## config.mk

```make
export PLATFORM = ihp-sg13g2
export DESIGN_NAME = command_encoder
export DESIGN_NICKNAME = d
export VERILOG_FILES = /design/src/rtl/command_encoder.sv
export SDC_FILE = /design/constraint.sdc
export NUM_CORES = 1
export LEC_CHECK = 0
export BUFFER_PORTS_ARGS = -buffer_cell sg13g2_buf_2
export CORE_AREA = 18 18 135 138
export DETAILED_ROUTE_END_ITERATION = 7
export DIE_AREA = 0 0 153 156
export PLACE_DENSITY = 0.81
export SLEW_MARGIN = 25
export SYNTH_ARGS = -nofsm -noshare
export SYNTH_HDL_FRONTEND = slang
export SYNTH_SLANG_ARGS = --single-unit
```

## constraint.sdc

```tcl
create_clock -name clk -period 1.1 [get_ports clk]
set_input_delay 0.055 -clock clk [delete_from_list [all_inputs] [get_ports clk]]
set_output_delay 0.055 -clock clk [all_outputs]
set_load 0.02 [all_outputs]
```

## src/rtl/command_encoder.sv

```systemverilog
// +----------------------------------------------------------------------------+
// | command_encoder: serialises pixel/palette writes into host-link bytes.     |
// | Revision: 1.0                                                              |
// +----------------------------------------------------------------------------+
`default_nettype none

module command_encoder #(
  parameter int FB_WIDTH  = 320,
  parameter int FB_HEIGHT = 200
) (
  input  logic       clk,
  input  logic       reset,
  input  logic       pixel_req_valid,
  output logic       pixel_req_ready,
  input  logic [8:0] pixel_x,
  input  logic [7:0] pixel_y,
  input  logic [7:0] pixel_color,
  input  logic       pal_req_valid,
  output logic       pal_req_ready,
  input  logic [7:0] pal_index,
  input  logic [3:0] pal_r,
  input  logic [3:0] pal_g,
  input  logic [3:0] pal_b,
  output logic [7:0] tx_data,
  output logic       tx_valid,
  input  logic       tx_ready,
  output logic       busy,
  output logic       req_dropped
);

  localparam logic [1:0] ST_IDLE    = 2'd0;
  localparam logic [1:0] ST_PIXEL   = 2'd1;
  localparam logic [1:0] ST_PALETTE = 2'd2;

  localparam logic [2:0] PIXEL_LAST = 3'd5;
  localparam logic [2:0] PAL_LAST   = 3'd4;

  logic [1:0]  state_q, state_d;
  logic [2:0]  byte_idx_q, byte_idx_d;
  logic [15:0] x_q, x_d;
  logic [15:0] y_q, y_d;
  logic [7:0]  color_q, color_d;
  logic [7:0]  pal_index_q, pal_index_d;
  logic [7:0]  pal_r_q, pal_r_d;
  logic [7:0]  pal_g_q, pal_g_d;
  logic [7:0]  pal_b_q, pal_b_d;
  logic [7:0]  tx_data_q, tx_data_d;
  logic        tx_valid_q, tx_valid_d;
  logic        ready_q, ready_d;
  logic        dropped_q, dropped_d;

  logic [15:0] x_ext;
  logic [15:0] y_ext;
  logic        in_range;
  logic        tx_fire;

  function automatic logic [7:0] pixel_byte(input logic [2:0] idx, input logic [15:0] x,
                                            input logic [15:0] y, input logic [7:0] c);
    case (idx)
      3'd0:    return 8'h01;
      3'd1:    return x[15:8];
      3'd2:    return x[7:0];
      3'd3:    return y[15:8];
      3'd4:    return y[7:0];
      default: return c;
    endcase
  endfunction

  function automatic logic [7:0] pal_byte(input logic [2:0] idx, input logic [7:0] index,
                                          input logic [7:0] r, input logic [7:0] g,
                                          input logic [7:0] b);
    case (idx)
      3'd0:    return 8'h02;
      3'd1:    return index;
      3'd2:    return r;
      3'd3:    return g;
      default: return b;
    endcase
  endfunction

  always_ff @(posedge clk) begin
    if (reset) begin
      state_q     <= ST_IDLE;
      byte_idx_q  <= 3'd0;
      x_q         <= 16'd0;
      y_q         <= 16'd0;
      color_q     <= 8'd0;
      pal_index_q <= 8'd0;
      pal_r_q     <= 8'd0;
      pal_g_q     <= 8'd0;
      pal_b_q     <= 8'd0;
      tx_data_q   <= 8'd0;
      tx_valid_q  <= 1'b0;
      ready_q     <= 1'b1;
      dropped_q   <= 1'b0;
    end else begin
      state_q     <= state_d;
      byte_idx_q  <= byte_idx_d;
      x_q         <= x_d;
      y_q         <= y_d;
      color_q     <= color_d;
      pal_index_q <= pal_index_d;
      pal_r_q     <= pal_r_d;
      pal_g_q     <= pal_g_d;
      pal_b_q     <= pal_b_d;
      tx_data_q   <= tx_data_d;
      tx_valid_q  <= tx_valid_d;
      ready_q     <= ready_d;
      dropped_q   <= dropped_d;
    end
  end

  always_comb begin
    x_ext    = {7'd0, pixel_x};
    y_ext    = {8'd0, pixel_y};
    in_range = (x_ext < 16'(FB_WIDTH)) && (y_ext < 16'(FB_HEIGHT));
    tx_fire  = tx_valid_q && tx_ready;

    state_d     = state_q;
    byte_idx_d  = byte_idx_q;
    x_d         = x_q;
    y_d         = y_q;
    color_d     = color_q;
    pal_index_d = pal_index_q;
    pal_r_d     = pal_r_q;
    pal_g_d     = pal_g_q;
    pal_b_d     = pal_b_q;
    tx_data_d   = tx_data_q;
    tx_valid_d  = tx_valid_q;
    ready_d     = ready_q;
    dropped_d   = 1'b0;

    case (state_q)
      ST_IDLE: begin
        // Pixel has priority; an out-of-range pixel is consumed without output.
        if (pixel_req_valid) begin
          if (in_range) begin
            x_d        = x_ext;
            y_d        = y_ext;
            color_d    = pixel_color;
            state_d    = ST_PIXEL;
            byte_idx_d = 3'd0;
            tx_data_d  = pixel_byte(3'd0, x_ext, y_ext, pixel_color);
            tx_valid_d = 1'b1;
            ready_d    = 1'b0;
          end else begin
            dropped_d = 1'b1;
          end
        end else if (pal_req_valid) begin
          pal_index_d = pal_index;
          pal_r_d     = {pal_r, pal_r};
          pal_g_d     = {pal_g, pal_g};
          pal_b_d     = {pal_b, pal_b};
          state_d     = ST_PALETTE;
          byte_idx_d  = 3'd0;
          tx_data_d   = 8'h02;
          tx_valid_d  = 1'b1;
          ready_d     = 1'b0;
        end
      end
      ST_PIXEL: begin
        if (tx_fire) begin
          if (byte_idx_q == PIXEL_LAST) begin
            state_d    = ST_IDLE;
            byte_idx_d = 3'd0;
            tx_data_d  = 8'd0;
            tx_valid_d = 1'b0;
            ready_d    = 1'b1;
          end else begin
            byte_idx_d = byte_idx_q + 3'd1;
            tx_data_d  = pixel_byte(byte_idx_q + 3'd1, x_q, y_q, color_q);
          end
        end
      end
      ST_PALETTE: begin
        if (tx_fire) begin
          if (byte_idx_q == PAL_LAST) begin
            state_d    = ST_IDLE;
            byte_idx_d = 3'd0;
            tx_data_d  = 8'd0;
            tx_valid_d = 1'b0;
            ready_d    = 1'b1;
          end else begin
            byte_idx_d = byte_idx_q + 3'd1;
            tx_data_d  = pal_byte(byte_idx_q + 3'd1, pal_index_q, pal_r_q, pal_g_q, pal_b_q);
          end
        end
      end
      default: begin
        state_d    = ST_IDLE;
        byte_idx_d = 3'd0;
        tx_valid_d = 1'b0;
        ready_d    = 1'b1;
      end
    endcase
  end

  always_comb begin
    pixel_req_ready = ready_q;
    // Palette is not offered a handshake while a pixel request competes for it.
    pal_req_ready   = ready_q && !pixel_req_valid;
    tx_data         = tx_data_q;
    tx_valid        = tx_valid_q;
    busy            = (state_q != ST_IDLE);
    req_dropped     = dropped_q;
  end

endmodule

`default_nettype wire
```

==> insert_results.sql, run 1 <==
INSERT INTO impl_metrics (metric_group, metric, value, unit) VALUES
('status', 'run_status', 'finished, violations left', ''),
('status', 'violated_checks', 'max-fanout violations, negative setup slack', ''),
('placement', 'hpwlAfterDp', '10400', 'um'),
('synth', 'yosys_most_used_dff', 'dfrbpq_1', ''),
('power_and_ir_drop', 'clock_power_share', '29.6', '%'),
('die', 'fp.dieArea', '23900', 'um2'),
('cells_and_area', 'fillers', '717', ''),
('route', 'metal2_length', '8160', 'um'),
('synth', 'seq_area_frac_synth', '49.4', '%'),
('worst_setup_path', 'reg2reg_slack', '-0.17', 'ns'),
('grt', 'grt_pass1_vias', '3438', ''),
('die', 'placement_rows', '31', ''),
('timing', 'setup_repair_after_global_routing_missed_its_margin', 'yes', ''),
('clock_tree', 'clk_pin_slew', '0.03', 'ns'),
('die', 'die_x', '153', 'um'),
('die', 'initial_utilization', '44.2', '%'),
('worst_setup_path', 'critical_path.reg2reg.endpoint', 'tx_data[2]', ''),
('placement', 'place.gp.congestion', '0.531', ''),
('grt', 'grt_pass1_wl', '21300', 'um'),
('route', 'antenna_violating_nets_post_route', '0', ''),
('die', 'well_tap_count', '0', ''),
('clock_tree', 'cts_num_sinks', '61', ''),
('synth', 'synthDominantAreaCellType', 'dfrbpq_1', ''),
('worst_setup_path', 'setup_crit_start', 'state_q[0]', ''),
('flow_run', 'drv.max_cap_violation_count', '0', ''),
('synth', 'netlist.area_leader.share', '49.4', '%'),
('power_and_ir_drop', 'pwr-share-comb', '14.0', '%'),
('worst_setup_path', 'critPathKind', 'reg -> reg', ''),
('power_and_ir_drop', 'power_switching', '0.00107', 'W'),
('power_and_ir_drop', 'cell_internal_pwr', '0.00469', 'W'),
('timing', 'fanout_violations', '1', ''),
('grt', 'grt_max_degree', '17', ''),
('worst_setup_path', 'cp-endpoint', 'tx_data[2]', ''),
('die', 'top_level_i_o_count', '63', ''),
('grt', 'groute.usage.overall', '7.89', '%'),
('synth', 'yosysUniqueCellTypes', '30', ''),
('placement', 'postPlaceCellArea', '7210', 'um2'),
('cells_and_area', 'area_delta_synth_final', '42.6', '%'),
('route', 'drt-total-wl', '13900', 'um'),
('synth', 'top_post_synthesis_cells_by_area', 'dfrbpq_1 (49%), nand2_1 (13%), a21oi_1 (9.3%)', ''),
('die', 'floorplan.core_area', '13700', 'um2'),
('worst_setup_path', 'crit_path_end_kind', 'flip-flop', ''),
('worst_setup_path', 'worst_ep_arrival_time', '1.46', 'ns'),
('synth', 'yosys_synthesis_warning_count', '1', ''),
('worst_setup_path', 'crit_required', '1.28', 'ns'),
('cells_and_area', 'post-route-cell-area', '8620', 'um2'),
('route', 'vias_per_cell', '5.46', ''),
('timing', 'finalSetupViolCount', '15', ''),
('timing', 'period_utilization', '116', '%'),
('grt', 'global_route.overflow_total', '0', ''),
('worst_setup_path', 'startpoint_class', 'flip-flop', ''),
('worst_setup_path', 'timing.rr.start', 'state_q[0]', ''),
('power_and_ir_drop', 'powerDensity', '669', 'nW/um2'),
('timing', 'layout_setup_ws', '-0.173', 'ns'),
('min_path', 'hold_class', 'in -> reg', ''),
('worst_setup_path', 'maximum_fanout_count_along_the_critical_path', '6', ''),
('timing', 'worst-slew-pin-transition', '0.212', 'ns'),
('placement', 'port-buffer-count', '62', ''),
('synth', 'post_synthesis_area_per_instance', '15.3', 'um2'),
('clock_tree', 'clock_tree_from_tritoncts', 'done', ''),
('worst_setup_path', 'r2r.worst_path.cells', '6', ''),
('power_and_ir_drop', 'power.share.sequential', '56.4', '%'),
('timing', 'clock_period_minus_final_worst_setup_slack', '1.27', 'ns'),
('route', 'vias', '3421', ''),
('route', 'routed_wire_length_on_metal3', '5200', 'um'),
('clock_tree', 'htree_levels', '4', ''),
('timing', 'final-hold-violation-count', '0', ''),
('cells_and_area', 'nets', '675', ''),
('cells_and_area', 'layout-drive-gt1-share', '20.1', '%'),
('die', 'die-height', '156', 'um'),
('timing', 'clock-skew-final', '0.00794', 'ns');
## per-layer routing
layer   up-vias  global-route usage [%]  part of all wire (%)
Metal4        0                   0.335                   4.0
Metal3      103                    10.8                    37
Metal1     1800                       -                     -
Metal2     1518                    22.0                    59
Metal5        -                       0                     0
## final cells by class
| type | count | area, um2 | share of cell area [%] |
|---|---|---|---|
| Inverter | 11 | 59.9 | 0.695 |
| Clock buffer | 17 | 392 | 4.55 |
| Sequential cell | 61 | 3000 | 34.8 |
| Multi-Input combinational cell | 292 | 2710 | 31.4 |
| Clock inverter | 3 | 16.3 | 0.189 |
| Tie cell | 61 | 443 | 5.14 |
| Timing Repair Buffer | 181 | 2000 | 23.2 |
## worst min-delay path by stage
stage                     from         end  slack [ns]  cells after the start
2_1_floorplan   pixel_color[0]  color_q[0]        0.16                      2
3_3_place_gp        pixel_x[5]      x_q[5]        0.22                      3
3_5_place_dp        pixel_x[1]      x_q[1]        0.23                      3
4_1_cts        pixel_req_valid  tx_data[0]        0.02                      3
5_1_grt        pixel_req_valid  tx_data[1]        0.07                      4
6_report       pixel_req_valid  tx_data[0]        0.09                      3
## what timing repair did
item,in CTS,in global routing
hold buffers,46,0
endpoints found under the hold margin,45,0
setup buffers,5,12
resized for setup,11,14
pin swaps,10,15
endpoints found under the setup margin,21,37
## critical path, stage by stage (launching register included)
cell	delay, ns
dfrbpq_2	0.21
nor2b_1	0.09
a221oi_1	0.20
o21ai_1	0.15
nand2b_2	0.20
buf_4	0.11
a221oi_1	0.15
## cells in the mapped netlist (all sizes together), types with 11 or more instances
cell      n
nand2   114
nand3    13
a22oi    11
nor2b    16
a221oi   17
buf      30
nand2b   15
o21ai    13
a21oi    62
inv      11
dfrbpq   61
## stage by stage
step | instances | utilization, % | setup TNS, ns | setup WS (ns) | hold WS (ns)
after floorplan | 455 | - | 0 | 0.0337 | 0.161
after global placement | 543 | 52.8 | 0 | 0.00881 | 0.223
after detailed placement | 543 | 52.8 | -0.608 | -0.0854 | 0.227
after CTS | 614 | 61.9 | -0.0217 | -0.0186 | 0.0203
after global routing | 626 | 63.1 | -2.42 | -0.208 | 0.0675
final | 626 | 63.1 | -1.58 | -0.173 | 0.0908
## power groups by stage
stage                     clock network (W)  logic, W  registers [W]
final                               0.00171  0.000806        0.00325
after global routing                0.00185  0.000879        0.00326
after CTS                           0.00174  0.000745        0.00325
after detailed placement                  0  0.000616        0.00327
after global placement                    0  0.000596        0.00327
after floorplan                           0  0.000365        0.00328
## registers in the layout, indices dropped and copies added (netlist names)
name / cells
byte_idx_q: 3
color_q: 8
pal_b_q: 4
pal_g_q: 4
pal_index_q: 8
pal_r_q: 4
pixel_req_ready: 1
req_dropped: 1
state_q: 2
tx_data: 8
tx_valid: 1
x_q: 9
y_q: 8
## cells in the final DEF (no fill, tap or decap), types with 3 or more instances in the layout
cell type / count
a22oi_1: 11
a21oi_2: 4
buf_4: 5
o21ai_1: 13
dfrbpq_1: 57
dfrbpq_2: 4
nand3_1: 13
nor2_1: 6
nand2_1: 112
mux2_1: 8
inv_1: 14
nand2b_1: 14
buf_8: 22
a21o_1: 3
dlygate4sd3_1: 46
a221oi_1: 17
nor2b_1: 14
tiehi: 61
buf_1: 45
buf_2: 80
or3_1: 3
a21oi_1: 58
## logic make-up after synthesis
logic type	after synthesis	share of synthesized area [%]
muxes	8	2.40
buffers and inverters	41	6.21
DFF	61	49.4
AOI/OAI and AO/OA	106	17.9
other	1	0.120
and+or+nand+nor	178	23.9
(Power assumes the default switching activity.)
==> run 2: changes to the inputs <==
--- a/config.mk
+++ b/config.mk
@@ -10,6 +10,7 @@
 export DETAILED_ROUTE_END_ITERATION = 7
 export DIE_AREA = 0 0 153 156
 export PLACE_DENSITY = 0.81
+export SETUP_SLACK_MARGIN = 0.5
 export SLEW_MARGIN = 25
 export SYNTH_ARGS = -nofsm -noshare
 export SYNTH_HDL_FRONTEND = slang
==> run 2 against run 1 <==
Final cell count grew 3.8%. Sequential power barely moved. Die area did not move. Sequential share of layout area shrank 4.6 points. Power increased by 8.0%. Sequential cell count unchanged. Routed wire length up 12%. Highest routed layer is now Metal5. Worst setup slack gained 0.090 ns. First-iteration DRC count up 54%. Non-clock buffer count increased by 24. Critical path type unchanged. Combinational power is 48% higher. The flow still finishes with violations (max-fanout violations, negative setup slack).
==> insert_results.sql, run 2 (synthesis results as in run 1) <==
INSERT INTO impl_metrics (metric_group, metric, value, unit) VALUES
('die', 'die-height', '156', 'um'),
('timing', 'report.final.slew_viol_count', '0', ''),
('clock_tree', 'htree_levels', '4', ''),
('clock_tree', 'worst_skew_pair.late_latency', '0.34', 'ns'),
('status', 'violated_checks', 'max-fanout violations, negative setup slack', ''),
('route', 'wl_per_cell', '24.0', 'um'),
('worst_setup_path', 'critical_path_cell_by_cell', 'nor2b_1, a221oi_1, o21ai_1, buf_2, buf_8, a221oi_1, a221oi_1', ''),
('min_path', 'min-delay-start', 'pixel_req_valid', ''),
('route', 'metal4WireLength', '873', 'um'),
('worst_setup_path', 'worst_path_most_repeated_cell', 'a221oi_1', ''),
('timing', 'clock_period_minus_final_worst_setup_slack', '1.18', 'ns'),
('die', 'die_x', '153', 'um'),
('timing', 'finalSetupViolCount', '15', ''),
('worst_setup_path', 'worst_ep_arrival_time', '1.38', 'ns'),
('worst_setup_path', 'bufs_and_invs_on_worst_path', '2', ''),
('grt', 'grt_pass1_vias', '3597', ''),
('route', 'metal2_length', '9120', 'um'),
('placement', 'port-buffer-count', '62', ''),
('cells_and_area', 'final_cell_mix', 'nand2_2 (80), buf_2 (64), tiehi (61), buf_1 (55)', ''),
('timing', 'final-hold-violation-count', '0', ''),
('worst_setup_path', 'critPathSlowestCell', 'dfrbpq_2', ''),
('timing', 'fmax', '845', 'MHz'),
('min_path', 'hold_class', 'in -> reg', ''),
('worst_setup_path', 'reg2reg_slack', '-0.08', 'ns'),
('cells_and_area', 'area_delta_synth_final', '65.4', '%'),
('placement', 'place.gp.congestion', '0.495', ''),
('grt', 'global_route.overflow_total', '0', ''),
('grt', 'groute.usage.overall', '8.84', '%'),
('clock_tree', 'cts_buffers', '17', ''),
('cells_and_area', 'final_core_utilization', '73.2', '%'),
('power_and_ir_drop', 'p_leak', '335', 'nW'),
('cells_and_area', 'layout-drive-gt1-share', '42.0', '%'),
('worst_setup_path', 'r2r.worst_path.cells', '7', ''),
('route', 'drt_first_pass_iters', '5', ''),
('timing', 'period_utilization', '108', '%'),
('clock_tree', 'ctsLongestPathBuffers', '2', ''),
('die', 'well_tap_count', '0', ''),
('route', 'antenna_violating_nets_post_route', '0', ''),
('route', 'routed_wire_length_on_metal3', '5570', 'um'),
('grt', 'grt_max_degree', '17', ''),
('die', 'floorplan.core_area', '13700', 'um2'),
('route', 'top_layer', 'Metal5', ''),
('cells_and_area', 'max_flop_register', 'x_q', ''),
('worst_setup_path', 'crit_required', '1.30', 'ns'),
('worst_setup_path', 'startpoint_class', 'flip-flop', ''),
('timing', 'slew_headroom', '90.0', '%'),
('route', 'vias_per_cell', '5.58', ''),
('worst_setup_path', 'timing.rr.start', 'state_q[0]', ''),
('clock_tree', 'cts.root.buffer_cell', 'buf_4', ''),
('route', 'drt-total-wl', '15600', 'um'),
('clock_tree', 'cts_num_sinks', '61', ''),
('flow_run', 'drv.max_cap_violation_count', '0', ''),
('timing', 'layout_setup_ws', '-0.0829', 'ns'),
('worst_setup_path', 'critPathKind', 'reg -> reg', ''),
('worst_setup_path', 'critical_path.reg2reg.endpoint', 'tx_data[2]', ''),
('die', 'initial_utilization', '44.2', '%'),
('die', 'top_level_i_o_count', '63', ''),
('clock_tree', 'clk_pin_slew', '0.03', 'ns'),
('worst_setup_path', 'maximum_fanout_count_along_the_critical_path', '8', ''),
('status', 'run_status', 'finished, violations left', ''),
('power_and_ir_drop', 'powerDensity', '623', 'nW/um2'),
('timing', 'setup_repair_after_global_routing_missed_its_margin', 'yes', ''),
('placement', 'placed_cells_incl_taps', '553', ''),
('worst_setup_path', 'crit_path_end_kind', 'flip-flop', ''),
('min_path', 'hold_path_end', 'tx_data[0]', ''),
('die', 'placement_rows', '31', ''),
('die', 'fp.dieArea', '23900', 'um2'),
('timing', 'fanout_violations', '1', ''),
('grt', 'number_of_antenna_violations_at_the_first_check_in_global_routing', '0', ''),
('cells_and_area', 'nets', '699', ''),
('cells_and_area', 'count_of_antenna_diodes_in_the_layout', '0', ''),
('cells_and_area', 'final-instance-count-excl-fill', '650', ''),
('min_path', 'holdPathStages', '3', ''),
('cells_and_area', 'largest_register_ffs', '9', ''),
('power_and_ir_drop', 'vdd_ir_drop_max', '0.0185', 'V'),
('route', 'vias', '3625', ''),
('grt', 'grt_pass1_wl', '23400', 'um'),
('route', 'detail_route.iter0.violations', '315', ''),
('timing', 'clock-skew-final', '0.00521', 'ns'),
('timing', 'worst-slew-pin-transition', '0.250', 'ns'),
('route', 'detail_route.drc_violations', '0', ''),
('clock_tree', 'clock_tree_from_tritoncts', 'done', ''),
('worst_setup_path', 'critical-path-top-delay-family', 'compound AO/OA/AOI/OAI gates', ''),
('worst_setup_path', 'critPathMaxStageDelay', '0.21', 'ns'),
('cells_and_area', 'layout_commonest_cell', 'nand2_2', ''),
('placement', 'hpwlAfterDp', '10400', 'um');
==> run 2: changes by cell type in the layout (fill, tap and decap cells not counted), sizes merged <==
cell	previous run	this run
buf	152	176
==> run 2: report_power, final <==
group	switching, W	internal (W)
clock	0.000656	0.00110
combinational	0.000513	0.000672
sequential	0.0000773	0.00320
==> run 2: worst max path at each step <==
| stage | start | endpoint | slack [ns] | cells past startpoint |
|---|---|---|---|---|
| 6_report | state_q[0] | tx_data[2] | -0.08 | 7 |
| 5_1_grt | state_q[0] | tx_data[2] | -0.16 | 7 |
| 4_1_cts | state_q[0] | tx_data[2] | -0.004 | 7 |
| 3_5_place_dp | pixel_y[3] | color_q[6] | -0.07 | 8 |
| 3_3_place_gp | pixel_y[3] | x_q[4] | -0.04 | 8 |
| 2_1_floorplan | state_q[0] | tx_data[0] | 0.05 | 7 |
==> run 2: layer usage <==
layer | vias to the layer above | global-route usage [%]
Metal5 | - | 0
Metal1 | 1861 | -
Metal4 | 4 | 0.552
Metal3 | 142 | 11.5
Metal2 | 1618 | 25.4
==> run 2: timing repair <==
item	4_1_cts	5_1_grt
gates resized for setup	117	26
hold buffers	46	0
hold endpoints to repair	46	0
pin swaps	35	5
setup endpoints to repair	74	74
setup buffers	18	13
==> run 2: cell type report <==
class                           instances  area (um2)
Fill cell                             550        3670
Multi-Input combinational cell        292        3220
Sequential cell                        61        3020
Timing Repair Buffer                  205        2840
Tie cell                               61         443
Clock buffer                           17         392
Inverter                               11        74.4
Clock inverter                          3        16.3
==> run 2: metrics by stage <==
| stage | setup WS (ns) | power, W | hold WS, ns | TNS [ns] | cell area [um2] |
|---|---|---|---|---|---|
| final | -0.0829 | 0.00623 | 0.0264 | -0.742 | 10000 |
| after global routing | -0.157 | 0.00643 | 0.0113 | -2.19 | 10000 |
| after CTS | -0.00389 | 0.00613 | 0.00912 | -0.00686 | 9750 |
| after detailed placement | -0.0693 | 0.00398 | 0.230 | -0.657 | 7600 |
| after global placement | -0.0414 | 0.00395 | 0.229 | -0.228 | 7600 |
| after floorplan | 0.0476 | 0.00373 | 0.158 | 0 | 6880 |
==> run 2: worst register-to-register path: stages (launching register included) <==
cell and delay [ns]:
dfrbpq_2 0.21, nor2b_1 0.09, a221oi_1 0.18, o21ai_1 0.15, buf_2 0.13, buf_8 0.08
a221oi_1 0.10, a221oi_1 0.11
==> run 3: changes to the inputs <==
--- a/config.mk
+++ b/config.mk
@@ -6,10 +6,10 @@
 export NUM_CORES = 1
 export LEC_CHECK = 0
 export BUFFER_PORTS_ARGS = -buffer_cell sg13g2_buf_2
-export CORE_AREA = 18 18 135 138
+export CORE_AREA = 18 18 144 147
 export DETAILED_ROUTE_END_ITERATION = 7
-export DIE_AREA = 0 0 153 156
-export PLACE_DENSITY = 0.81
+export DIE_AREA = 0 0 162 165
+export PLACE_DENSITY = 0.72
 export SETUP_SLACK_MARGIN = 0.5
 export SLEW_MARGIN = 25
 export SYNTH_ARGS = -nofsm -noshare
==> run 3 against run 2 <==
The run still ends with max-fanout violations, negative setup slack unresolved. Routed wire length decreased by 10%. Maximum frequency increased by 4.0%. Final cell count decreased by 1.7%. First-iteration DRC count decreased by 44%. Die area increased by 12%.
==> insert_results.sql, run 3 (synthesis results as in run 1) <==
INSERT INTO impl_metrics (metric_group, metric, value, unit) VALUES
('timing', 'period_utilization', '103', '%'),
('worst_setup_path', 'maximum_fanout_count_along_the_critical_path', '5', ''),
('grt', 'number_of_antenna_violations_at_the_first_check_in_global_routing', '0', ''),
('die', 'fp.dieArea', '26700', 'um2'),
('grt', 'global_route.overflow_total', '0', ''),
('worst_setup_path', 'worst_ep_arrival_time', '1.34', 'ns'),
('grt', 'groute.usage.overall', '7.36', '%'),
('route', 'drt_first_pass_iters', '4', ''),
('status', 'run_status', 'finished, violations left', ''),
('cells_and_area', 'nets', '688', ''),
('timing', 'report.final.slew_viol_count', '0', ''),
('placement', 'hpwlAfterDp', '10500', 'um'),
('worst_setup_path', 'r2r.worst_path.cells', '8', ''),
('clock_tree', 'ctsLongestPathBuffers', '2', ''),
('grt', 'grt_max_degree', '17', ''),
('timing', 'final-hold-violation-count', '0', ''),
('grt', 'grt_pass1_wl', '22000', 'um'),
('cells_and_area', 'max_flop_register', 'x_q', ''),
('worst_setup_path', 'critPathKind', 'reg -> reg', ''),
('die', 'initial_utilization', '38.5', '%'),
('route', 'wl_per_cell', '21.9', 'um'),
('power_and_ir_drop', 'powerDensity', '641', 'nW/um2'),
('timing', 'finalSetupViolCount', '15', ''),
('route', 'vias_per_cell', '5.34', ''),
('timing', 'fmax', '879', 'MHz'),
('timing', 'clock_period_minus_final_worst_setup_slack', '1.14', 'ns'),
('status', 'violated_checks', 'max-fanout violations, negative setup slack', ''),
('cells_and_area', 'final-instance-count-excl-fill', '639', ''),
('power_and_ir_drop', 'p_leak', '464', 'nW'),
('timing', 'totalNegativeSetupSlack', '-0.270', 'ns'),
('clock_tree', 'htree_levels', '4', ''),
('min_path', 'hold_class', 'in -> reg', ''),
('worst_setup_path', 'crit_required', '1.30', 'ns'),
('timing', 'fanout_violations', '1', ''),
('power_and_ir_drop', 'vdd_ir_drop_max', '0.00895', 'V'),
('min_path', 'holdPathStages', '3', ''),
('route', 'metal4WireLength', '506', 'um'),
('die', 'placement_rows', '33', ''),
('timing', 'layout_setup_ws', '-0.0374', 'ns'),
('placement', 'port-buffer-count', '62', ''),
('placement', 'placed_cells_incl_taps', '552', ''),
('clock_tree', 'clk_pin_slew', '0.03', 'ns'),
('route', 'routed_wire_length_on_metal3', '5290', 'um'),
('die', 'top_level_i_o_count', '63', ''),
('worst_setup_path', 'crit_path_end_kind', 'flip-flop', ''),
('clock_tree', 'cts_num_sinks', '61', ''),
('die', 'floorplan.core_area', '15700', 'um2'),
('clock_tree', 'clock_tree_from_tritoncts', 'done', ''),
('cells_and_area', 'layout-drive-gt1-share', '34.9', '%'),
('die', 'die_x', '162', 'um'),
('route', 'drt-total-wl', '14000', 'um'),
('route', 'detail_route.iter0.violations', '175', ''),
('timing', 'slew_headroom', '91.3', '%'),
('die', 'well_tap_count', '0', ''),
('route', 'antenna_violating_nets_post_route', '0', ''),
('cells_and_area', 'largest_register_ffs', '9', ''),
('flow_run', 'drv.max_cap_violation_count', '0', ''),
('timing', 'worst-slew-pin-transition', '0.218', 'ns'),
('clock_tree', 'cts.root.buffer_cell', 'buf_4', ''),
('cells_and_area', 'count_of_antenna_diodes_in_the_layout', '0', ''),
('placement', 'place.gp.congestion', '0.501', ''),
('timing', 'setup_repair_after_global_routing_missed_its_margin', 'yes', ''),
('cells_and_area', 'layout_commonest_cell', 'nand2_2', ''),
('grt', 'grt_pass1_vias', '3528', ''),
('clock_tree', 'cts_buffers', '17', ''),
('timing', 'clock-skew-final', '0.00224', 'ns'),
('worst_setup_path', 'startpoint_class', 'flip-flop', ''),
('cells_and_area', 'area_delta_synth_final', '55.4', '%'),
('route', 'detail_route.drc_violations', '0', ''),
('route', 'metal2_length', '8220', 'um'),
('clock_tree', 'worst_skew_pair.late_latency', '0.33', 'ns'),
('cells_and_area', 'final_cell_mix', 'nand2_2 (68), buf_2 (65), tiehi (61), a21oi_1 (52), buf_1 (48)', ''),
('die', 'die-height', '165', 'um'),
('route', 'vias', '3414', '');
## run 3: critical path: stages (launching register included)
cell	delay, ns
dfrbpq_2	0.20
nor2b_1	0.08
a221oi_1	0.16
o21ai_1	0.10
buf_2	0.11
buf_1	0.07
buf_2	0.08
or3_1	0.15
a21oi_1	0.07
## run 3: through the flow
| step | instance area, um2 | setup slack [ns] | power, W | utilization [%] | hold WS (ns) |
|---|---|---|---|---|---|
| finish | 9390 | -0.0374 | 0.00602 | 59.9 | 0.0329 |
| global route | 9390 | -0.150 | 0.00627 | 59.9 | 0.0336 |
| CTS | 9250 | -0.0165 | 0.00600 | 59.0 | 0.0215 |
| detailed placement | 7560 | -0.0649 | 0.00395 | 48.2 | 0.232 |
| global placement | 7560 | -0.00195 | 0.00393 | 48.2 | 0.229 |
| floorplan | 6880 | 0.0476 | 0.00373 | - | 0.158 |
## run 3: final cells by class
type | instances | area, um2
timing repair buffer | 194 | 2470
multi-input combinational | 292 | 2990
clock inverter | 3 | 16.3
tie | 61 | 443
inverter | 11 | 67.1
sequential | 61 | 3020
clock buffer | 17 | 392
fill | 841 | 6290
## run 3: where the power goes
part / internal, W / switching (W)
combinational: 0.000559 / 0.000449
sequential: 0.00320 / 0.0000695
clock: 0.00110 / 0.000638
## run 3: timing repair
action	in CTS	in global routing
endpoints found under the setup margin	74	74
endpoints found under the hold margin	49	0
pin swaps	8	10
setup buffers	17	4
gates resized for setup	55	26
hold buffers	46	0
## run 3: layer usage
metal,part of all wire (%),global-route usage [%]
Metal5,0.021,0
Metal4,3.6,0.139
Metal3,38,10.4
Metal2,59,20.1
## run 3: final timing paths
kind / start / endpoint / slack, ns
hold reg to reg: x_q[0] / x_q[0] / 0.30
setup / recovery: state_q[0] / byte_idx_q[1] / -0.04
hold / removal: reset / pal_g_q[5] / 0.03
setup reg to reg: state_q[0] / byte_idx_q[1] / -0.04
